The PDK used here is ASAP7 with modified .lib files: the timing, capacitance and power values were changed, while the .lef, .gds and wire RC files are unchanged. All results below are for the modified .lib, and differ from what the original PDK gives.

===== src/rtl/rf_pulse_deframer_if.sv =====
// Host-side bundle of the pulse deframer: receiver control, byte read port
// and status flags. The host drives the master side; the deframer is the slave.
interface rf_pulse_deframer_if #(
  parameter int DEPTH = 4
);
  localparam int CNTW = $clog2(DEPTH) + 1;

  logic            i_rx_en;
  logic            i_rd;
  logic            i_clr_err;
  logic [7:0]      o_rd_data;
  logic            o_pkt_avail;
  logic [CNTW-1:0] o_pkt_cnt;
  logic            o_pkt_rec;
  logic            o_busy;
  logic            o_err;
  logic            o_ovf;

  modport master (
    output i_rx_en, i_rd, i_clr_err,
    input  o_rd_data, o_pkt_avail, o_pkt_cnt, o_pkt_rec, o_busy, o_err, o_ovf
  );

  modport slave (
    input  i_rx_en, i_rd, i_clr_err,
    output o_rd_data, o_pkt_avail, o_pkt_cnt, o_pkt_rec, o_busy, o_err, o_ovf
  );
endinterface


===== src/rtl/rf_pulse_deframer.sv =====
// RF pulse-slot receiver: synchronises the raw pulse train, locks onto an
// evenly spaced preamble, decodes a fixed-length payload with per-pulse
// re-anchoring and queues whole packets for byte-wise reading, MSB first.
//
// cnt holds the number of cycles elapsed since the current anchor: the cycle
// after an anchoring edge reads 1, so an edge that follows the anchor by S
// cycles sees cnt == S and the window is symmetric around SLOT_CYCLES.
// A timeout re-anchors virtually at SLOT_CYCLES, hence the TOL+1 reload.
module rf_pulse_deframer #(
  parameter int SLOT_CYCLES  = 10000,
  parameter int TOL          = 1000,
  parameter int PRE_LEN      = 8,
  parameter int PAYLOAD_BITS = 64,
  parameter int DEPTH        = 4
) (
  input  logic               i_PCLK,
  input  logic               i_PRESETn,
  input  logic               i_rfin,
  rf_pulse_deframer_if.slave bus
);

  localparam int CW     = $clog2(SLOT_CYCLES + TOL + 1);
  localparam int PCW    = $clog2(PRE_LEN + 1);
  localparam int IW     = $clog2(PAYLOAD_BITS);
  localparam int NBYTES = PAYLOAD_BITS / 8;
  localparam int BW     = (NBYTES > 1) ? $clog2(NBYTES) : 1;
  localparam int AW     = $clog2(DEPTH);
  localparam int PW     = AW + 1;

  localparam logic [CW-1:0]  CNT_MAX    = CW'(SLOT_CYCLES + TOL);
  localparam logic [CW-1:0]  CNT_WIN_LO = CW'(SLOT_CYCLES - TOL);
  localparam logic [CW-1:0]  CNT_ANCHOR = CW'(1);
  localparam logic [CW-1:0]  CNT_VIRT   = CW'(TOL + 1);
  localparam logic [PCW-1:0] PC_ONE     = PCW'(1);
  localparam logic [PCW-1:0] PC_LAST    = PCW'(PRE_LEN - 1);
  localparam logic [IW-1:0]  BIT_LAST   = IW'(PAYLOAD_BITS - 1);
  localparam logic [BW-1:0]  BYTE_LAST  = BW'(NBYTES - 1);

  typedef enum logic [1:0] {
    HUNT    = 2'd0,
    PAYLOAD = 2'd1,
    PUSH    = 2'd2
  } state_t;

  state_t                  state_q, state_d;
  logic                    sync1_q, sync2_q, sync3_q, edge_q;
  logic [CW-1:0]           cnt_q, cnt_d;
  logic [PCW-1:0]          pc_q, pc_d;
  logic [IW-1:0]           bit_idx_q, bit_idx_d;
  logic [PAYLOAD_BITS-1:0] sr_q, sr_d;
  logic                    err_set, push_req;
  logic                    rise, win, early, tmo, last_bit;

  logic [PAYLOAD_BITS-1:0] mem_q [DEPTH];
  logic [PW-1:0]           wptr_q, rptr_q;
  logic [BW-1:0]           bidx_q;
  logic [7:0]              rd_data_q;
  logic                    pkt_rec_q, err_q, ovf_q;
  logic                    fifo_empty, fifo_full, rd_fire, last_byte;
  logic                    pop, push_ok, ovf_set;
  logic [PAYLOAD_BITS-1:0] head;
  logic [7:0]              head_bytes [NBYTES];
  logic [7:0]              head_byte;

  // Two-flop synchroniser followed by a registered rising-edge detector.
  always_ff @(posedge i_PCLK) begin
    if (!i_PRESETn) begin
      sync1_q <= 1'b0;
      sync2_q <= 1'b0;
      sync3_q <= 1'b0;
      edge_q  <= 1'b0;
    end else begin
      sync1_q <= i_rfin;
      sync2_q <= sync1_q;
      sync3_q <= sync2_q;
      edge_q  <= sync2_q & ~sync3_q;
    end
  end

  assign rise     = edge_q & bus.i_rx_en;
  assign win      = (cnt_q >= CNT_WIN_LO);
  assign early    = ~win;
  assign tmo      = (cnt_q == CNT_MAX) & ~rise;
  assign last_bit = (bit_idx_q == BIT_LAST);

  // FSM state register.
  always_ff @(posedge i_PCLK) begin
    if (!i_PRESETn) state_q <= HUNT;
    else            state_q <= state_d;
  end

  // FSM next-state decision: preamble lock, payload errors and packet push.
  always_comb begin
    state_d = state_q;
    if (!bus.i_rx_en) begin
      state_d = HUNT;
    end else begin
      case (state_q)
        HUNT: begin
          if (rise && win && (pc_q == PC_LAST)) state_d = PAYLOAD;
        end
        PAYLOAD: begin
          if (rise && early)              state_d = HUNT;
          else if ((rise || tmo) && last_bit) state_d = PUSH;
        end
        PUSH:    state_d = HUNT;
        default: state_d = HUNT;
      endcase
    end
  end

  // Per-state datapath updates: slot counter, preamble count, bit shifting.
  always_comb begin
    cnt_d     = (cnt_q == CNT_MAX) ? cnt_q : cnt_q + 1'b1;
    pc_d      = pc_q;
    bit_idx_d = bit_idx_q;
    sr_d      = sr_q;
    err_set   = 1'b0;
    push_req  = 1'b0;
    if (!bus.i_rx_en) begin
      cnt_d     = '0;
      pc_d      = '0;
      bit_idx_d = '0;
      sr_d      = '0;
    end else begin
      case (state_q)
        HUNT: begin
          if (rise) begin
            cnt_d = CNT_ANCHOR;
            if ((pc_q == '0) || early) begin
              pc_d = PC_ONE;
            end else if (pc_q == PC_LAST) begin
              pc_d      = '0;
              bit_idx_d = '0;
              sr_d      = '0;
            end else begin
              pc_d = pc_q + 1'b1;
            end
          end else if (pc_q == '0) begin
            cnt_d = '0;
          end else if (tmo) begin
            pc_d  = '0;
            cnt_d = '0;
          end
        end
        PAYLOAD: begin
          if (rise && early) begin
            err_set   = 1'b1;
            sr_d      = '0;
            bit_idx_d = '0;
            pc_d      = '0;
            cnt_d     = '0;
          end else if (rise || tmo) begin
            sr_d      = {sr_q[PAYLOAD_BITS-2:0], rise};
            cnt_d     = rise ? CNT_ANCHOR : CNT_VIRT;
            bit_idx_d = last_bit ? '0 : bit_idx_q + 1'b1;
          end
        end
        PUSH: begin
          push_req  = 1'b1;
          cnt_d     = '0;
          pc_d      = '0;
          bit_idx_d = '0;
        end
        default: begin
          cnt_d = '0;
          pc_d  = '0;
        end
      endcase
    end
  end

  // Decode datapath registers.
  always_ff @(posedge i_PCLK) begin
    if (!i_PRESETn) begin
      cnt_q     <= '0;
      pc_q      <= '0;
      bit_idx_q <= '0;
      sr_q      <= '0;
    end else begin
      cnt_q     <= cnt_d;
      pc_q      <= pc_d;
      bit_idx_q <= bit_idx_d;
      sr_q      <= sr_d;
    end
  end

  assign fifo_empty = (wptr_q == rptr_q);
  assign fifo_full  = (wptr_q[AW] != rptr_q[AW]) &&
                      (wptr_q[AW-1:0] == rptr_q[AW-1:0]);
  assign rd_fire    = bus.i_rd & ~fifo_empty;
  assign last_byte  = (bidx_q == BYTE_LAST);
  assign pop        = rd_fire & last_byte;
  // A same-cycle final-byte pop frees the slot before the push is judged.
  assign push_ok    = push_req & (~fifo_full | pop);
  assign ovf_set    = push_req & fifo_full & ~pop;
  assign head       = mem_q[rptr_q[AW-1:0]];

  // Split the head packet into bytes, MSB first.
  always_comb begin
    for (int i = 0; i < NBYTES; i++) begin
      head_bytes[i] = head[PAYLOAD_BITS-1-8*i -: 8];
    end
  end

  assign head_byte = head_bytes[bidx_q];

  // Packet storage; contents need no reset because the pointers qualify them.
  always_ff @(posedge i_PCLK) begin
    if (push_ok) mem_q[wptr_q[AW-1:0]] <= sr_q;
  end

  // FIFO pointers, byte read port and sticky status flags.
  always_ff @(posedge i_PCLK) begin
    if (!i_PRESETn) begin
      wptr_q    <= '0;
      rptr_q    <= '0;
      bidx_q    <= '0;
      rd_data_q <= '0;
      pkt_rec_q <= 1'b0;
      err_q     <= 1'b0;
      ovf_q     <= 1'b0;
    end else begin
      if (push_ok) wptr_q <= wptr_q + 1'b1;
      if (pop)     rptr_q <= rptr_q + 1'b1;
      if (rd_fire) begin
        rd_data_q <= head_byte;
        bidx_q    <= last_byte ? '0 : bidx_q + 1'b1;
      end
      pkt_rec_q <= push_ok;
      err_q     <= err_set | (err_q & ~bus.i_clr_err);
      ovf_q     <= ovf_set | (ovf_q & ~bus.i_clr_err);
    end
  end

  assign bus.o_rd_data   = rd_data_q;
  assign bus.o_pkt_avail = ~fifo_empty;
  assign bus.o_pkt_cnt   = wptr_q - rptr_q;
  assign bus.o_pkt_rec   = pkt_rec_q;
  assign bus.o_busy      = (state_q != HUNT) || (pc_q != '0);
  assign bus.o_err       = err_q;
  assign bus.o_ovf       = ovf_q;

endmodule


===== src/flat_wrapper.sv =====
// flat-port wrapper written by rule: the top's interface ports become plain ports
module rf_pulse_deframer_flat 
#(
  parameter int SLOT_CYCLES  = 10000,
  parameter int TOL          = 1000,
  parameter int PRE_LEN      = 8,
  parameter int PAYLOAD_BITS = 64,
  parameter int DEPTH        = 4
)
  (i_PCLK, i_PRESETn, i_rfin, bus_i_rx_en, bus_i_rd, bus_i_clr_err, bus_o_rd_data, bus_o_pkt_avail, bus_o_pkt_cnt, bus_o_pkt_rec, bus_o_busy, bus_o_err, bus_o_ovf);
  rf_pulse_deframer_if #(.DEPTH(DEPTH)) bus_i ();
  input  logic i_PCLK;
  input  logic i_PRESETn;
  input  logic i_rfin;
  input wire logic [$bits(bus_i.i_rx_en)-1:0] bus_i_rx_en;
  input wire logic [$bits(bus_i.i_rd)-1:0] bus_i_rd;
  input wire logic [$bits(bus_i.i_clr_err)-1:0] bus_i_clr_err;
  output wire logic [$bits(bus_i.o_rd_data)-1:0] bus_o_rd_data;
  output wire logic [$bits(bus_i.o_pkt_avail)-1:0] bus_o_pkt_avail;
  output wire logic [$bits(bus_i.o_pkt_cnt)-1:0] bus_o_pkt_cnt;
  output wire logic [$bits(bus_i.o_pkt_rec)-1:0] bus_o_pkt_rec;
  output wire logic [$bits(bus_i.o_busy)-1:0] bus_o_busy;
  output wire logic [$bits(bus_i.o_err)-1:0] bus_o_err;
  output wire logic [$bits(bus_i.o_ovf)-1:0] bus_o_ovf;
  assign bus_i.i_rx_en = bus_i_rx_en;
  assign bus_i.i_rd = bus_i_rd;
  assign bus_i.i_clr_err = bus_i_clr_err;
  assign bus_o_rd_data = bus_i.o_rd_data;
  assign bus_o_pkt_avail = bus_i.o_pkt_avail;
  assign bus_o_pkt_cnt = bus_i.o_pkt_cnt;
  assign bus_o_pkt_rec = bus_i.o_pkt_rec;
  assign bus_o_busy = bus_i.o_busy;
  assign bus_o_err = bus_i.o_err;
  assign bus_o_ovf = bus_i.o_ovf;
  rf_pulse_deframer #(.SLOT_CYCLES(SLOT_CYCLES), .TOL(TOL), .PRE_LEN(PRE_LEN), .PAYLOAD_BITS(PAYLOAD_BITS), .DEPTH(DEPTH)) u_core (.i_PCLK(i_PCLK), .i_PRESETn(i_PRESETn), .i_rfin(i_rfin), .bus(bus_i));
endmodule

===== config.mk =====
export PLATFORM = asap7
export DESIGN_NAME = rf_pulse_deframer_flat
export DESIGN_NICKNAME = d
export VERILOG_FILES = /design/src/rtl/rf_pulse_deframer_if.sv /design/src/rtl/rf_pulse_deframer.sv /design/src/flat_wrapper.sv
export SDC_FILE = /design/constraint.sdc
export NUM_CORES = 1
export LEC_CHECK = 0
export ABC_AREA = 1
export BUFFER_PORTS_ARGS = -buffer_cell BUFx2_ASAP7_75t_R
export CORE_ASPECT_RATIO = 1.4
export CORE_MARGIN = 0.5
export CORE_UTILIZATION = 58
export CORNER = TC
export DETAILED_ROUTE_END_ITERATION = 6
export PLACE_DENSITY = 0.76
export RECOVER_POWER = 100
export SYNTH_ARGS = -nofsm -noshare
export SYNTH_HDL_FRONTEND = slang
export SYNTH_SLANG_ARGS = --single-unit
export TC_NLDM_LIB_FILES = /design/modified/asap7sc7p5t_AO_RVT_TT_nldm_211120.lib /design/modified/asap7sc7p5t_INVBUF_RVT_TT_nldm_220122.lib /design/modified/asap7sc7p5t_OA_RVT_TT_nldm_211120.lib /design/modified/asap7sc7p5t_SIMPLE_RVT_TT_nldm_211120.lib /design/modified/asap7sc7p5t_SEQ_RVT_TT_nldm_220123.lib

===== constraint.sdc =====
# times in ps, capacitances in fF
create_clock -name i_PCLK -period 275 [get_ports i_PCLK]
set_input_delay 55 -clock i_PCLK [delete_from_list [all_inputs] [get_ports i_PCLK]]
set_output_delay 55 -clock i_PCLK [all_outputs]
set_load 2 [all_outputs]

===== asap7_excerpts/config.mk =====
# Some lines of asap7/config.mk
# The design's config.mk overrides what is set with ?=.
export DONT_USE_CELLS          = *x1p*_ASAP7* *xp*_ASAP7*
export DONT_USE_CELLS          += SDF* ICG*
export PLACE_DENSITY ?= 0.60
export MIN_ROUTING_LAYER       ?= M2
export MIN_CLK_ROUTING_LAYER   ?= M4
export MAX_ROUTING_LAYER       ?= M7

===== asap7_excerpts/tech.lef =====
# Some lines of asap7/lef/asap7_tech_1x_201209.lef
LAYER M2
  TYPE ROUTING ;
  DIRECTION HORIZONTAL ;
  WIDTH 0.018 ;
  PITCH 0.045 0.036 ;
END M2
LAYER M3
  TYPE ROUTING ;
  DIRECTION VERTICAL ;
  PITCH 0.036 ;
  WIDTH 0.018 ;
END M3
LAYER M4
  TYPE ROUTING ;
  DIRECTION HORIZONTAL ;
  PITCH 0.048 ;
  WIDTH 0.024 ;
END M4
LAYER M5
  TYPE ROUTING ;
  DIRECTION VERTICAL ;
  PITCH 0.048 ;
  WIDTH 0.024 ;
END M5
LAYER M6
  TYPE ROUTING ;
  DIRECTION HORIZONTAL ;
  PITCH 0.064 ;
  WIDTH 0.032 ;
END M6
LAYER M7
  TYPE ROUTING ;
  DIRECTION VERTICAL ;
  PITCH 0.064 ;
  WIDTH 0.032 ;
  TYPE ROUTING ;
  DIRECTION VERTICAL ;
END M7
# Some lines of asap7/lef/asap7sc7p5t_28_R_1x_220121a.lef
SITE asap7sc7p5t
  CLASS CORE ;
  SIZE 0.054 BY 0.270 ;
END asap7sc7p5t

===== asap7_excerpts/setRC.tcl =====
# Some lines of asap7/setRC.tcl
# Resistance in kohm and capacitance in fF, per um of wire. Final timing uses extracted values instead.
set_layer_rc -layer M2 -resistance 4.62311E-02 -capacitance 1.84542E-01
set_layer_rc -layer M3 -resistance 3.63251E-02 -capacitance 1.53955E-01
set_layer_rc -layer M4 -resistance 2.03083E-02 -capacitance 1.89434E-01
set_layer_rc -layer M5 -resistance 1.93005E-02 -capacitance 1.71593E-01
set_layer_rc -layer M6 -resistance 1.18619E-02 -capacitance 1.76146E-01
set_layer_rc -layer M7 -resistance 1.25311E-02 -capacitance 1.47030E-01
set_wire_rc -signal -resistance 3.23151E-02 -capacitance 1.73323E-01
set_wire_rc -clock -resistance 5.13971E-02 -capacitance 1.44549E-01

===== asap7_excerpts/modified/cells.lib =====
/* modified .lib (not the original values) */
/* Excerpt of the modified library that the flow read. Cells: for some kinds of gate, the type with
   the most instances after synthesis of the first run. Some cells of the worst setup path after
   synthesis of the first run are included. Delay tables are given for some arcs of that path, cut
   to the rows and columns near its slews and loads. Of an arc's conditions, only those that set its
   delay on the path are kept. The other tables are samples, cut to their first index points. Units
   and nominal conditions, the same in each file, are given once. Other cells, attributes and tables
   are omitted. */
/* /design/modified/asap7sc7p5t_AO_RVT_TT_nldm_211120.lib (modified) */
library (asap7sc7p5t_AO_RVT_TT_nldm_211120) {
  delay_model : table_lookup;
  capacitive_load_unit (1,ff);
  leakage_power_unit : "1pW";
  time_unit : "1ps";
  voltage_unit : "1V";
  nom_voltage : 0.7;
  lu_table_template (delay_template_7x7_x1) {
    variable_1 : input_net_transition;
    variable_2 : total_output_net_capacitance;
  }
  cell (AOI21x1_ASAP7_75t_R) {
    area : 0.11664;
    leakage_power () {
      value : 74.9058;
    }
    pin (Y) {
      direction : output;
      function : "(!A1 * !B) + (!A2 * !B)";
      max_capacitance : 23.04;
      timing () {
        related_pin : "A1";
        timing_sense : negative_unate;
        timing_type : combinational;
        cell_rise (delay_template_7x7_x1) {
          index_1 ("5, 10, 20");
          index_2 ("0.36, 0.72");
          values ( \
            "9.86879, 11.7144", \
            "11.3752, 13.2032", \
            "13.6228, 15.8234" \
          );
        }
      }
    }
    pin (A1) {
      direction : input;
      capacitance : 0.81214;
    }
    pin (A2) {
      direction : input;
      capacitance : 0.703201;
    }
    pin (B) {
      direction : input;
      capacitance : 0.82809;
    }
  }
}
/* /design/modified/asap7sc7p5t_INVBUF_RVT_TT_nldm_220122.lib (modified) */
library (asap7sc7p5t_INVBUF_RVT_TT_nldm_211120) {
  lu_table_template (delay_template_7x7_x1) {
    variable_1 : input_net_transition;
    variable_2 : total_output_net_capacitance;
  }
  power_lut_template (power_template_7x7_x1) {
    variable_1 : input_transition_time;
    variable_2 : total_output_net_capacitance;
  }
  cell (BUFx12f_ASAP7_75t_R) {
    area : 0.26244;
    pin (Y) {
      direction : output;
      function : "A";
      max_capacitance : 368.64;
      timing () {
        related_pin : "A";
        timing_sense : positive_unate;
        timing_type : combinational;
        cell_rise (delay_template_7x7_x1) {
          index_1 ("5, 10, 20, 40");
          index_2 ("5.76, 11.52, 23.04");
          values ( \
            "17.4641, 20.4415, 25.6127", \
            "19.5051, 22.479, 27.6558", \
            "23.2231, 26.1827, 31.3631", \
            "28.8213, 31.8578, 37.1429" \
          );
        }
      }
    }
    pin (A) {
      direction : input;
      capacitance : 1.66344;
    }
  }
  cell (BUFx2_ASAP7_75t_R) {
    area : 0.0729;
    leakage_power () {
      value : 65.4845;
    }
    pin (Y) {
      direction : output;
      function : "A";
      max_capacitance : 92.16;
    }
    pin (A) {
      direction : input;
      capacitance : 0.379338;
    }
  }
  cell (INVx1_ASAP7_75t_R) {
    area : 0.04374;
    leakage_power () {
      value : 33.2532;
    }
    pin (Y) {
      direction : output;
      function : "!A";
      max_capacitance : 46.08;
      internal_power () {
        related_pin : "A";
        rise_power (power_template_7x7_x1) {
          index_1 ("5, 10");
          index_2 ("0.72, 1.44");
          values ( \
            "0.161696, 0.165927", \
            "0.154595, 0.158587" \
          );
        }
      }
    }
    pin (A) {
      direction : input;
      capacitance : 0.489743;
    }
  }
  cell (INVx2_ASAP7_75t_R) {
    area : 0.05832;
    pin (Y) {
      direction : output;
      function : "!A";
      max_capacitance : 92.16;
      timing () {
        related_pin : "A";
        timing_sense : negative_unate;
        timing_type : combinational;
        cell_rise (delay_template_7x7_x1) {
          index_1 ("10, 20");
          index_2 ("1.44, 2.88");
          values ( \
            "5.87834, 7.94305", \
            "7.8602, 10.5216" \
          );
        }
      }
    }
    pin (A) {
      direction : input;
      capacitance : 0.94232;
    }
  }
}
/* /design/modified/asap7sc7p5t_OA_RVT_TT_nldm_211120.lib (modified) */
library (asap7sc7p5t_OA_RVT_TT_nldm_211120) {
  lu_table_template (delay_template_7x7_x1) {
    variable_1 : input_net_transition;
    variable_2 : total_output_net_capacitance;
  }
  cell (OA21x2_ASAP7_75t_R) {
    area : 0.10206;
    leakage_power () {
      value : 65.7941;
    }
    pin (Y) {
      direction : output;
      function : "(A1 * B) + (A2 * B)";
      max_capacitance : 92.16;
      timing () {
        related_pin : "A1";
        timing_sense : positive_unate;
        timing_type : combinational;
        cell_rise (delay_template_7x7_x1) {
          index_1 ("5, 10, 20");
          index_2 ("1.44, 2.88, 5.76");
          values ( \
            "21.0349, 24.7127, 31.0961", \
            "22.5516, 26.2269, 32.6024", \
            "25.8528, 29.4723, 35.859" \
          );
        }
      }
    }
    pin (A1) {
      direction : input;
      capacitance : 0.504762;
    }
    pin (A2) {
      direction : input;
      capacitance : 0.532251;
    }
    pin (B) {
      direction : input;
      capacitance : 0.521115;
    }
  }
}
/* /design/modified/asap7sc7p5t_SIMPLE_RVT_TT_nldm_211120.lib (modified) */
library (asap7sc7p5t_SIMPLE_RVT_TT_nldm_211120) {
  lu_table_template (delay_template_7x7_x1) {
    variable_1 : input_net_transition;
    variable_2 : total_output_net_capacitance;
  }
  power_lut_template (power_template_7x7_x1) {
    variable_1 : input_transition_time;
    variable_2 : total_output_net_capacitance;
  }
  cell (AND2x4_ASAP7_75t_R) {
    area : 0.1458;
    pin (Y) {
      direction : output;
      function : "(A * B)";
      max_capacitance : 184.32;
      timing () {
        related_pin : "B";
        timing_sense : positive_unate;
        timing_type : combinational;
        cell_rise (delay_template_7x7_x1) {
          index_1 ("20, 40");
          index_2 ("2.88, 5.76, 11.52");
          values ( \
            "21.2732, 24.5229, 30.238", \
            "25.7281, 29.0591, 34.8659" \
          );
        }
      }
    }
    pin (A) {
      direction : input;
      capacitance : 1.04328;
    }
    pin (B) {
      direction : input;
      capacitance : 1.00615;
    }
  }
  cell (AND3x1_ASAP7_75t_R) {
    area : 0.08748;
    leakage_power () {
      value : 69.5244;
    }
    pin (Y) {
      direction : output;
      function : "(A * B * C)";
      max_capacitance : 46.08;
    }
    pin (A) {
      direction : input;
      capacitance : 0.60155;
    }
    pin (B) {
      direction : input;
      capacitance : 0.564075;
    }
    pin (C) {
      direction : input;
      capacitance : 0.563336;
    }
  }
  cell (FAx1_ASAP7_75t_R) {
    area : 0.20412;
    leakage_power () {
      value : 167.629;
    }
    pin (CON) {
      direction : output;
      function : "(!A * !B) + (!A * !CI) + (!B * !CI)";
      max_capacitance : 46.08;
      timing () {
        related_pin : "A";
        timing_sense : negative_unate;
        timing_type : combinational;
        cell_rise (delay_template_7x7_x1) {
          index_1 ("5, 10, 20");
          index_2 ("0.72, 1.44, 2.88");
          values ( \
            "19.8179, 25.6314, 37.1948", \
            "21.4687, 27.3376, 38.8869", \
            "24.4225, 30.2841, 41.8794" \
          );
        }
      }
    }
    pin (SN) {
      direction : output;
      function : "(A * B * !CI) + (A * !B * CI) + (!A * B * CI) + (!A * !B * !CI)";
      max_capacitance : 46.08;
    }
    pin (A) {
      direction : input;
      capacitance : 1.49811;
    }
    pin (B) {
      direction : input;
      capacitance : 1.6373;
    }
    pin (CI) {
      direction : input;
      capacitance : 1.22546;
    }
  }
  cell (NAND2x1_ASAP7_75t_R) {
    area : 0.08748;
    leakage_power () {
      value : 62.9525;
    }
    pin (Y) {
      direction : output;
      function : "(!A) + (!B)";
      max_capacitance : 46.08;
      timing () {
        related_pin : "A";
        timing_sense : negative_unate;
        timing_type : combinational;
        cell_rise (delay_template_7x7_x1) {
          index_1 ("5, 10");
          index_2 ("0.72, 1.44");
          values ( \
            "11.4148, 14.6754", \
            "13.3018, 16.6694" \
          );
        }
      }
    }
    pin (A) {
      direction : input;
      capacitance : 0.792146;
    }
    pin (B) {
      direction : input;
      capacitance : 0.792265;
    }
  }
  cell (NOR2x1_ASAP7_75t_R) {
    area : 0.08748;
    leakage_power () {
      value : 29.5426;
    }
    pin (Y) {
      direction : output;
      function : "(!A * !B)";
      max_capacitance : 46.08;
      internal_power () {
        related_pin : "B";
        rise_power (power_template_7x7_x1) {
          index_1 ("5, 10");
          index_2 ("0.72, 1.44, 2.88");
          values ( \
            "0.223519, 0.2279, 0.231048", \
            "0.216433, 0.223173, 0.225043" \
          );
        }
      }
    }
    pin (A) {
      direction : input;
      capacitance : 0.911238;
    }
    pin (B) {
      direction : input;
      capacitance : 0.925634;
    }
  }
  cell (NOR2x2_ASAP7_75t_R) {
    area : 0.1458;
    pin (Y) {
      direction : output;
      function : "(!A * !B)";
      max_capacitance : 92.16;
      timing () {
        related_pin : "B";
        timing_sense : negative_unate;
        timing_type : combinational;
        cell_rise (delay_template_7x7_x1) {
          index_1 ("5, 10, 20");
          index_2 ("1.44, 2.88, 5.76, 11.52, 23.04");
          values ( \
            "5.42483, 7.31296, 11.0577, 18.377, 33.0067", \
            "6.42912, 8.36771, 12.1222, 19.455, 34.1533", \
            "8.07833, 10.4065, 14.162, 21.5523, 36.1572" \
          );
        }
      }
    }
    pin (A) {
      direction : input;
      capacitance : 1.75702;
    }
    pin (B) {
      direction : input;
      capacitance : 1.86626;
    }
  }
  cell (OR3x1_ASAP7_75t_R) {
    area : 0.08748;
    leakage_power () {
      value : 52.3568;
    }
    pin (Y) {
      direction : output;
      function : "(A) + (B) + (C)";
      max_capacitance : 46.08;
      timing () {
        related_pin : "A";
        timing_sense : positive_unate;
        timing_type : combinational;
        cell_rise (delay_template_7x7_x1) {
          index_1 ("5, 10, 20");
          index_2 ("0.72, 1.44");
          values ( \
            "15.8326, 19.4743", \
            "17.8267, 21.4615", \
            "21.2479, 24.8916" \
          );
        }
      }
    }
    pin (A) {
      direction : input;
      capacitance : 0.431802;
    }
    pin (B) {
      direction : input;
      capacitance : 0.403735;
    }
    pin (C) {
      direction : input;
      capacitance : 0.403944;
    }
  }
  cell (XOR2x2_ASAP7_75t_R) {
    area : 0.16038;
    leakage_power () {
      value : 86.1462;
    }
    pin (Y) {
      direction : output;
      function : "(A * !B) + (!A * B)";
      max_capacitance : 92.16;
      timing () {
        related_pin : "A";
        timing_sense : negative_unate;
        timing_type : combinational;
        when : "B";
        cell_rise (delay_template_7x7_x1) {
          index_1 ("10, 20, 40, 80");
          index_2 ("1.44, 2.88");
          values ( \
            "23.3207, 25.9461", \
            "25.5673, 28.1647", \
            "29.1425, 31.7658", \
            "34.3046, 36.9142" \
          );
        }
      }
    }
    pin (A) {
      direction : input;
      capacitance : 0.828753;
    }
    pin (B) {
      direction : input;
      capacitance : 0.874828;
    }
  }
}
/* /design/modified/asap7sc7p5t_SEQ_RVT_TT_nldm_220123.lib (modified) */
library (asap7sc7p5t_SEQ_RVT_TT_nldm_220123) {
  lu_table_template (delay_template_7x7) {
    variable_1 : input_net_transition;
    variable_2 : total_output_net_capacitance;
  }
  power_lut_template (passive_power_template_7x1) {
    variable_1 : input_transition_time;
  }
  cell (DFFHQNx1_ASAP7_75t_R) {
    area : 0.2916;
    leakage_power () {
      value : 153.924;
    }
    pin (QN) {
      direction : output;
      function : "IQN";
      max_capacitance : 46.08;
      timing () {
        related_pin : "CLK";
        timing_sense : non_unate;
        timing_type : rising_edge;
        cell_fall (delay_template_7x7) {
          index_1 ("5, 10");
          index_2 ("0.72, 1.44, 2.88");
          values ( \
            "38.587, 43.0347, 50.1032", \
            "40.065, 44.5115, 51.5806" \
          );
        }
      }
    }
    pin (CLK) {
      direction : input;
      capacitance : 0.384536;
      internal_power () {
        when : "(!D * !QN)";
        fall_power (passive_power_template_7x1) {
          index_1 ("5, 10, 20");
          values ( \
            "0.791895, 0.787159, 0.779018" \
          );
        }
      }
    }
    pin (D) {
      direction : input;
      capacitance : 0.452646;
    }
    ff (IQN,IQNN) {
      clocked_on : "CLK";
      next_state : "!D";
    }
  }
}

The following results are with the modified .lib, not the original.
After elaboration in Yosys (flattened, before gate mapping)
Memory sizes are Yosys's and may differ from the RTL's. A register that Yosys moved wholly into a read port is not among the register bits.
Cells that the tools add are included.
Storage, ports and cells
  bits in writable memories: 256
  output and inout port bits: 16
  word-level logic and storage cells: 129
  bits of input ports: 6
  memories: 1
  bits in registers: 114
Memory list
  u_core.mem_q: depth 4, bits a word 64, read ports 1, clocked after Yosys merged registers in 1, write ports 1, RTL line rf_pulse_deframer.sv:54  | logic [PAYLOAD_BITS-1:0] mem_q [DEPTH];
Cells by class
  equal/unequal tests: 18
  $lt $le $gt $ge: 2
  multiplexer cells: 45
  reduce and logical (&&, ||, !) cells: 19
  add/subtract/negate cells: 7
  bitwise operators: 21
Operators by type and width (count)
  $mux 64: 5
  $pmux 64 s2: 1
  $mux 14: 6
  $mux 6: 6
  $pmux 14 s2: 1
  $bmux 8 s3: 1
  $mux 4: 6
  $pmux 6 s3: 1
  $mux 8: 2
  $add 14x1->14 const B: 1
  $eq 14x14->1 const B: 1
  $ge 14x14->1 const B: 1
  $and 1x1->1: 10
  $mux 10: 1
  $mux 2: 5
  $reduce_and 5->1: 2
  $add 3x1->3 const B: 3
  $ne 3x1->1 const B: 3
  $ne 2x1->1 const B: 4
  $pmux 4 s2: 1
  $mux 1: 7
  $not 1->1: 7
  $add 6x1->6 const B: 1
  $eq 6x6->1 const B: 1
  25 further kinds: 35

Logic depth before layout (Yosys ltp)
Gate-level depths: netlist of the first run.
  depth after elaboration: 8
  gate-level depth with buffers: 16
  gate-level depth less buffers: 14

Least setup slack after synthesis of the first run
OpenSTA, ideal clock, no wires.
  path kind: reg2reg
  start point: register u_core.wptr_q[1]
  end point: memory u_core.mem_q[3][16]
  clock period less this slack: 270.7 ps
  setup slack: 4.3 ps
  path buffers: 3
  library setup time: 10.9 ps
  required time: 264.1 ps
  arrival time: 259.8 ps
  stages on the path, launching flop included: 16
  cells stage by stage: DFFHQNx1 -> BUFx2 -> XOR2x2 -> NOR2x1 -> INVx2 -> NOR2x2 -> NOR2x2 -> INVx2 -> NOR2x2 -> NOR2x2 -> NOR2x2 -> AND2x4 -> BUFx12f -> BUFx12f -> NOR2x2 -> NOR2x2
Between the ends
  longest elaborated chain between the ends: 8
  elaborated cells on any way between the ends: 11
  those cells by class: 2 x eq/ne; 2 x mux; 6 x bitwise; 1 x reduce/logical
Ends and longest elaborated chain
  start, declared: RTL line rf_pulse_deframer.sv:55  | logic [PW-1:0] wptr_q, rptr_q;
  start signal, assigned: RTL line rf_pulse_deframer.sv:224  | if (push_ok) wptr_q <= wptr_q + 1'b1;
  $eq 3x3->1: RTL line rf_pulse_deframer.sv:188  | assign fifo_empty = (wptr_q == rptr_q);
  $not 1->1: RTL line rf_pulse_deframer.sv:191  | assign rd_fire = bus.i_rd & ~fifo_empty;
  $and 1x1->1: RTL line rf_pulse_deframer.sv:191
  $and 1x1->1: RTL line rf_pulse_deframer.sv:193  | assign pop = rd_fire & last_byte;
  $or 1x1->1: RTL line rf_pulse_deframer.sv:195  | assign push_ok = push_req & (~fifo_full | pop);
  $and 1x1->1: RTL line rf_pulse_deframer.sv:195
  $mux 1: RTL line rf_pulse_deframer.sv:210  | if (push_ok) mem_q[wptr_q[AW-1:0]] <= sr_q;
  $mux 1 (implied by the code): RTL line rf_pulse_deframer.sv:210
  end, declared: RTL line rf_pulse_deframer.sv:54
Parallel ways exist; a longest one is shown, timed or not.

Worst setup path after layout of the first run
  start point: register u_core.wptr_q[0]
  end point: output port bus_o_pkt_cnt[1]
Between the ends
  longest elaborated chain between the ends: 1
Ends and longest elaborated chain
  $sub 3x3->3: RTL line rf_pulse_deframer.sv:238  | assign bus.o_pkt_cnt = wptr_q - rptr_q;
  end, declared: RTL line flat_wrapper.sv:20  | output wire logic [$bits(bus_i.o_pkt_cnt)-1:0] bus_o_pkt_cnt;
No other way between the ends.

Cells and area after synthesis of the first run, for the excerpt's cell types
Cells by type
  NOR2x1: count 1023, area 89.492 µm²
  INVx1: count 421, area 18.415 µm²
  DFFHQNx1: count 372, area 108.475 µm²
  AND3x1: count 208, area 18.196 µm²
  BUFx2: count 102, area 7.436 µm²
  NOR2x2: count 66, area 9.623 µm²
  BUFx12f: count 29, area 7.611 µm²
  AOI21x1: count 21, area 2.449 µm²
  NAND2x1: count 17, area 1.487 µm²
  XOR2x2: count 14, area 2.245 µm²
  OA21x2: count 7, area 0.714 µm²
  INVx2: count 4, area 0.233 µm²
  AND2x4: count 3, area 0.437 µm²
  FAx1: count 1, area 0.204 µm²
  OR3x1: count 1, area 0.087 µm²
  types not in the excerpt (11): count 478, area 72.813 µm²
  all cells: count 2767, area 339.918 µm²

Slew, load and delay along the worst setup path after synthesis of the first run
OpenSTA, ideal clock, no wires.
Start of the path
  path kind: reg2reg
  clock arrival at the launching flip-flop: 0.0 ps
Arc by arc
  DFFHQNx1: pins CLK -> QN, edges rise -> fall, input slew 0.0 ps, load 0.38 fF, cell delay 35.0 ps, output arrival 35.0 ps
  BUFx2: pins A -> Y, edges fall -> fall, input slew 13.4 ps, load 4.86 fF, cell delay 32.3 ps, output arrival 67.3 ps
  XOR2x2: pins A -> Y, edges fall -> rise, input slew 23.9 ps, load 0.93 fF, cell delay 25.3 ps, output arrival 92.6 ps
  NOR2x1: pins B -> Y, edges rise -> fall, input slew 7.6 ps, load 1.48 fF, cell delay 7.1 ps, output arrival 99.7 ps
  INVx2: pins A -> Y, edges fall -> rise, input slew 10.5 ps, load 1.87 fF, cell delay 6.6 ps, output arrival 106.3 ps
  NOR2x2: pins B -> Y, edges rise -> fall, input slew 7.7 ps, load 2.35 fF, cell delay 6.5 ps, output arrival 112.8 ps
  NOR2x2: pins B -> Y, edges fall -> rise, input slew 9.3 ps, load 8.35 fF, cell delay 15.3 ps, output arrival 128.1 ps
  INVx2: pins A -> Y, edges rise -> fall, input slew 26.3 ps, load 3.25 fF, cell delay 10.7 ps, output arrival 138.8 ps
  NOR2x2: pins B -> Y, edges fall -> rise, input slew 11.8 ps, load 4.57 fF, cell delay 10.9 ps, output arrival 149.7 ps
  NOR2x2: pins B -> Y, edges rise -> fall, input slew 16.1 ps, load 2.63 fF, cell delay 8.6 ps, output arrival 158.2 ps
  NOR2x2: pins B -> Y, edges fall -> rise, input slew 9.8 ps, load 7.99 fF, cell delay 14.9 ps, output arrival 173.2 ps
  AND2x4: pins B -> Y, edges rise -> rise, input slew 25.3 ps, load 1.66 fF, cell delay 21.1 ps, output arrival 194.2 ps
  BUFx12f: pins A -> Y, edges rise -> rise, input slew 8.5 ps, load 13.68 fF, cell delay 22.8 ps, output arrival 217.1 ps
  BUFx12f: pins A -> Y, edges rise -> rise, input slew 18.1 ps, load 18.66 fF, cell delay 28.7 ps, output arrival 245.8 ps
  NOR2x2: pins B -> Y, edges rise -> fall, input slew 22.8 ps, load 1.76 fF, cell delay 8.5 ps, output arrival 254.2 ps
  NOR2x2: pins A -> Y, edges fall -> rise, input slew 8.9 ps, load 0.45 fF, cell delay 5.6 ps, output arrival 259.8 ps
At the end point
  arrival time: 259.8 ps
  required time: 264.1 ps
  setup slack: 4.3 ps

The following results are with the modified .lib, not the original.
==> results of run 1 <==
## report_power, final
| part | leakage [nW] | switching (W) | total (W) | internal [W] |
|---|---|---|---|---|
| sequential | 54.7 | 0.00000450 | 0.00225 | 0.00224 |
| clock | 7.39 | 0.000511 | 0.00147 | 0.000956 |
| combinational | 161 | 0.0000498 | 0.0000855 | 0.0000355 |
## placed cells by master (no fill, tap or decap), drive strengths merged, types with 9 or more instances in the layout
cell type,instances
INV,432
NOR3,401
AND3,208
AND2,15
XOR2,14
AOI21,21
DFFHQN,372
NAND2,17
NOR2,1090
BUF,322
AO21,9
## synth_stat cells, drive strengths merged
cell	instances
NOR2	1089
INV	425
NOR3	401
DFFHQN	372
AND3	208
BUF	177
AOI21	21
NAND2	17
XOR2	14
AND2	12
AO21	9
OA21	7
XNOR2	6
AOI22	3
AND4	2
OAI21	2
FA	1
OR3	1
## worst paths after layout
path	depth (start not counted)	endpoint	start
setup / recovery	7	bus_o_pkt_cnt[1]	u_core.wptr_q[0]$_SDFFE_PN0P_
hold / removal	3	u_core.bidx_q[2]$_SDFFE_PN0P_	i_PRESETn
setup reg to reg	17	u_core.mem_q[0][39]$_DFFE_PP_	u_core.rptr_q[0]$_SDFFE_PN0P_
hold reg to reg	1	u_core.sync2_q$_SDFF_PN0_	u_core.sync1_q$_SDFF_PN0_
## final cells by class
cell class / instances / area share, %
Sequential cell: 372 / 27.3
Inverter: 425 / 4.75
Timing Repair Buffer: 286 / 12.4
Clock buffer: 36 / 2.37
Clock inverter: 8 / 0.201
Multi-Input combinational cell: 1797 / 51.4
Tap cell: 210 / 1.54
## state kept, by name, summed over array words and instances, names as in the netlist, 2 cells and up, named ones only
signal	flops
u_core.bus.o_rd_data	8
u_core.rptr_q	3
u_core.pc_q	4
u_core.state_q	2
u_core.cnt_q	14
u_core.mem_q	256
u_core.bit_idx_q	6
u_core.sr_q	64
u_core.bidx_q	3
u_core.wptr_q	3
## kinds of logic (layout without fill, tap and decap cells)
logic type | Yosys count | in the layout | share of synthesized area, %
compound gates | 42 | 42 | 1.36
flops | 372 | 372 | 31.9
buf+inv | 602 | 755 | 11.4
fa+ha+maj | 1 | 1 | 0.0600
xor+xnor | 20 | 20 | 0.944
simple gates | 1730 | 1734 | 54.3
## worst max-delay path: stages, from the launching register on
cell	delay (ps)
DFFHQNx1	49
BUFx6f	26
INVx4	6
NOR2x1	6
INVx2	5
FAx1	40
INVx1	11
BUFx6f	20
## through the flow
step | hold WS [ps] | area [um^2] | setup TNS, ps
global placement | 38.0 | 350 | 0
detailed placement | 37.9 | 350 | 0
floorplan | 37.1 | 340 | 0
global route | 2.76 | 398 | -9340
finish | 7.14 | 398 | -6785
CTS | 0.365 | 363 | -340
## what timing repair did
action,CTS,global route
setup endpoints to repair,4,287
pin swaps,6,55
resized for setup,30,364
setup buffers,10,53
hold buffers,7,0
cloned,0,50
endpoints found under the hold margin,5,0
## per-layer routing
metal / vias up / track usage (%)
M1: 8654 / -
M2: 12300 / 28.6
M3: 1305 / 30.2
M4: 133 / 1.08
M5: 0 / 1.78
M6: 0 / 0
M7: - / 0
==> impl_metrics.tcl, run 1 <==
set metrics [dict create \
    grt_pass1_wl_um 10600 \
    ys_seq_area_share_pct 31.9 \
    dp_slack_ps 5.95 \
    routed-wl-m3_um 4330 \
    startpoint_type "flop" \
    row_count 105 \
    layout-drive-gt1-share_pct 21.7 \
    synthesis.area_um2 340 \
    rsz0062_at_grt "true" \
    synth_area_leaders "DFFHQNx1 (32%), NOR2x1 (26%), NOR3x1 (19%)" \
    path_clk_slew_ps 17 \
    first_iter_violations 318 \
    ir_worst_vdd_uv 7510 \
    hold_path_class "in2reg" \
    cap_violations 0 \
    fin_skew_ps 10.1 \
    worstPathArrival_ps 267 \
    yosysWarnings 1 \
    dp.cells 2972 \
    grt_pass1_vias 20300 \
    synth_seq_cells 372 \
    worstMarginPinSlew_ps 140 \
    grt_max_degree 48 \
    slew_headroom_pct 56.4 \
    clk_path_buf_depth 3 \
    numPortBuffers 21 \
    highest_layer "M5" \
    cts.sinks 372 \
    fin_ws_ps -46.7 \
    place_congestion 0.593 \
    hold_violations 0 \
    leakagePower_nw 223 \
    outcome "complete, but fails checks" \
    m2Wirelength_um 2490 \
    synth_cell_types 26 \
    io_pins 22 \
    wl_per_cell_um 2.48 \
    syn-num-nets 2774 \
    setup-violations-final 290 \
    drc 0 \
    via_per_inst 7.15 \
    end_kind "output port" \
    antenna_cells 0 \
    yosysTopAreaCell "DFFHQNx1" \
    synth_area_per_cell_um2 0.123 \
    die_y_um 29.6 \
    ff_latch_area_um2 109 \
    grt_overflow_total 0 \
    syn_inst 2767 \
    drv_slew 0 \
    routed_wl_um 7770 \
    violations "negative setup slack" \
    h-tree-depth 1 \
    max_freq_mhz 3110 \
    fillers 2500 \
    cts_buffers 24 \
    layout.nets 2913 \
    vias 22400 \
    report.power.total_w 0.00380 \
    core_area_um2 579 \
    critical_path_class "reg2out" \
    critPathMaxFanout 2 \
    rrSetupSlack_ps -45 \
    cts_root_buf "BUFx8" \
    drt-pass1-iter-count 4 \
    dp_hpwl_um 4730 \
    worstPathRequired_ps 220 \
    final_core_util_pct 68.8 \
    post-route-period-util_pct 117 \
    synth_top_cell_area_share_pct 31.9 \
    tritoncts "done" \
    dieArea_um2 636 \
    die_x_um 21.5 \
    power.density_nw_per_um2 9540 \
    finalCriticalPeriod_ps 322 \
    start_util_pct 58.7 \
    clk_latency_ps 103 \
    ant_nets 0 \
    grtUsageTotal_pct 12.9 \
    final_cells 3134 \
    syn_to_final_growth_pct 17.1 \
    multi_input_area_um2 205 \
    dr_wl_m4_um 722 \
]
Power figures use the tool's default switching activity.
==> run 2: changes to the inputs <==
Settings changed: CORE_UTILIZATION 58 to 45, CTS_BUF_LIST set to BUFx2_ASAP7_75t_R BUFx4_ASAP7_75t_R BUFx8_ASAP7_75t_R, HOLD_SLACK_MARGIN set to 15.0, PLACE_DENSITY 0.76 to 0.62.
The following results are with the modified .lib, not the original.
==> impl_metrics.tcl, run 2 (same netlist as run 1, synthesis figures left out) <==
set metrics [dict create \
    p_sw_w 0.000571 \
    drt-pass1-iter-count 4 \
    clk_latency_ps 100 \
    outcome "complete, but fails checks" \
    dp_hpwl_um 5040 \
    end_kind "flop" \
    r2r_cells 16 \
    io_pins 22 \
    die_x_um 24.2 \
    leakagePower_nw 221 \
    cts_buffers 53 \
    dp_slack_ps 5.46 \
    post-route-period-util_pct 114 \
    first_iter_violations 309 \
    path_clk_slew_ps 15 \
    p_int_w 0.00365 \
    cts.sinks 372 \
    vias 21800 \
    finalCriticalPeriod_ps 313 \
    power.density_nw_per_um2 10500 \
    whs_ps 23.7 \
    grtUsagem2_pct 24.2 \
    die_y_um 33.5 \
    slew_headroom_pct 56.2 \
    start_util_pct 45.3 \
    largest_reg_flops 256 \
    worstPathRequired_ps 360 \
    comb_power_share_pct 2.0 \
    critPathMaxFanout 6 \
    startpoint_type "flop" \
    setup_tns_ps -5237 \
    core_area_um2 751 \
    grt_overflow_total 0 \
    grtUsageTotal_pct 10.9 \
    grt_max_degree 43 \
    critical_path_class "reg2reg" \
    dieArea_um2 812 \
    fin_skew_ps 7.35 \
    rsz0062_at_grt "true" \
    numPortBuffers 21 \
    worstMarginPinSlew_ps 140 \
    tritoncts "done" \
    worstPathArrival_ps 398 \
    clk_path_buf_depth 3 \
    antenna_cells 0 \
    final_common_cell "NOR2x1" \
    place_congestion 0.569 \
    layout.nets 2944 \
    grtUsagem4_pct 1.87 \
    ir_worst_vdd_uv 4270 \
    via_per_inst 6.78 \
    syn_to_final_growth_pct 17.9 \
    cap_violations 0 \
    max_freq_mhz 3200 \
    m3_usage_pct 24.9 \
    cts_root_buf "BUFx8" \
    report.power.total_w 0.00422 \
    seqPwrFrac_pct 53.4 \
    violations "negative setup slack" \
    row_count 120 \
    dp.cells 3018 \
    wl_per_cell_um 2.43 \
    fin_ws_ps -37.7 \
    grt_pass1_vias 20200 \
    ant_nets 0 \
    p_sw_share_pct 13.5 \
    p_clk_share_pct 44.6 \
    gr-max-usage-layer "M3" \
    grt_pass1_wl_um 11100 \
    routed_wl_um 7830 \
    hold_violations 0 \
    drc 0 \
    layout-drive-gt1-share_pct 23.0 \
    multi_input_area_um2 204 \
    layout_common_cells "NOR2x1 (856), INVx1 (412), NOR3x1 (401)" \
    h-tree-depth 2 \
    ff_latch_area_um2 109 \
    fillers 3669 \
    hold_depth 4 \
    setup-violations-final 259 \
    drv_slew 0 \
    final_cells 3220 \
    hold_path_class "in2reg" \
]
==> run 2: what timing repair did <==
item,in CTS,in global routing
endpoints found under the hold margin,20,0
setup buffers,10,46
setup endpoints to repair,4,313
hold buffers,13,0
pin swaps,5,41
gates resized for setup,36,318
gates cloned,0,38
==> run 2: path summary, 6_finish.rpt <==
check	start	end	slack (ps)
min	i_PRESETn	flop	24
min reg2reg	u_core.sync1_q$_SDFF_PN0_	u_core.sync2_q$_SDFF_PN0_	37
max reg2reg	u_core.wptr_q[0]$_SDFFE_PN0P_	u_core.mem_q[3][57]$_DFFE_PP_	-38
max	u_core.wptr_q[0]$_SDFFE_PN0P_	u_core.mem_q[3][57]$_DFFE_PP_	-38
==> run 2: area by class of cell <==
type | count | share of cell area (%)
Clock inverter | 2 | 0.0327
Tap cell | 240 | 1.75
Timing Repair inverter | 1 | 0.0364
Clock buffer | 96 | 3.74
Inverter | 425 | 4.74
Multi-Input combinational cell | 1798 | 50.9
Timing Repair Buffer | 286 | 11.7
Sequential cell | 372 | 27.1
==> run 2: power groups by stage <==
stage	Clock (W)	Combinational (W)	Sequential [W]
floorplan	0	0.0000664	0.00232
global placement	0	0.0000799	0.00232
detailed placement	0	0.0000803	0.00232
CTS	0.00189	0.0000841	0.00225
global route	0.00196	0.0000903	0.00225
finish	0.00188	0.0000864	0.00225
==> run 2: through the flow <==
step                      utilization, %  cell area, um^2
after floorplan                        -              340
after global placement              47.0              353
after detailed placement            47.0              353
after CTS                           49.6              372
after global routing                53.4              401
final                               53.4              401
==> run 2: critical path, stage by stage (launching register included) <==
cell	delay [ps]
DFFHQNx1	48
BUFx6f	25
XOR2x2	24
NOR2x1	8
INVx2	7
NOR2x2	7
NOR2x2	8
INVx3	5
NOR2x2	7
NOR2x2	7
NOR2x1	27
BUFx6f	32
BUFx6f	18
AND2x6	26
BUFx12f	28
NOR2x1	8
NOR2x1	6
==> run 2: routing by layer <==
layer / wire (um) / up-vias
M7: 0 / -
M6: 0 / 0
M5: 132 / 0
M4: 522 / 116
M3: 4250 / 851
M2: 2920 / 12100
M1: - / 8742
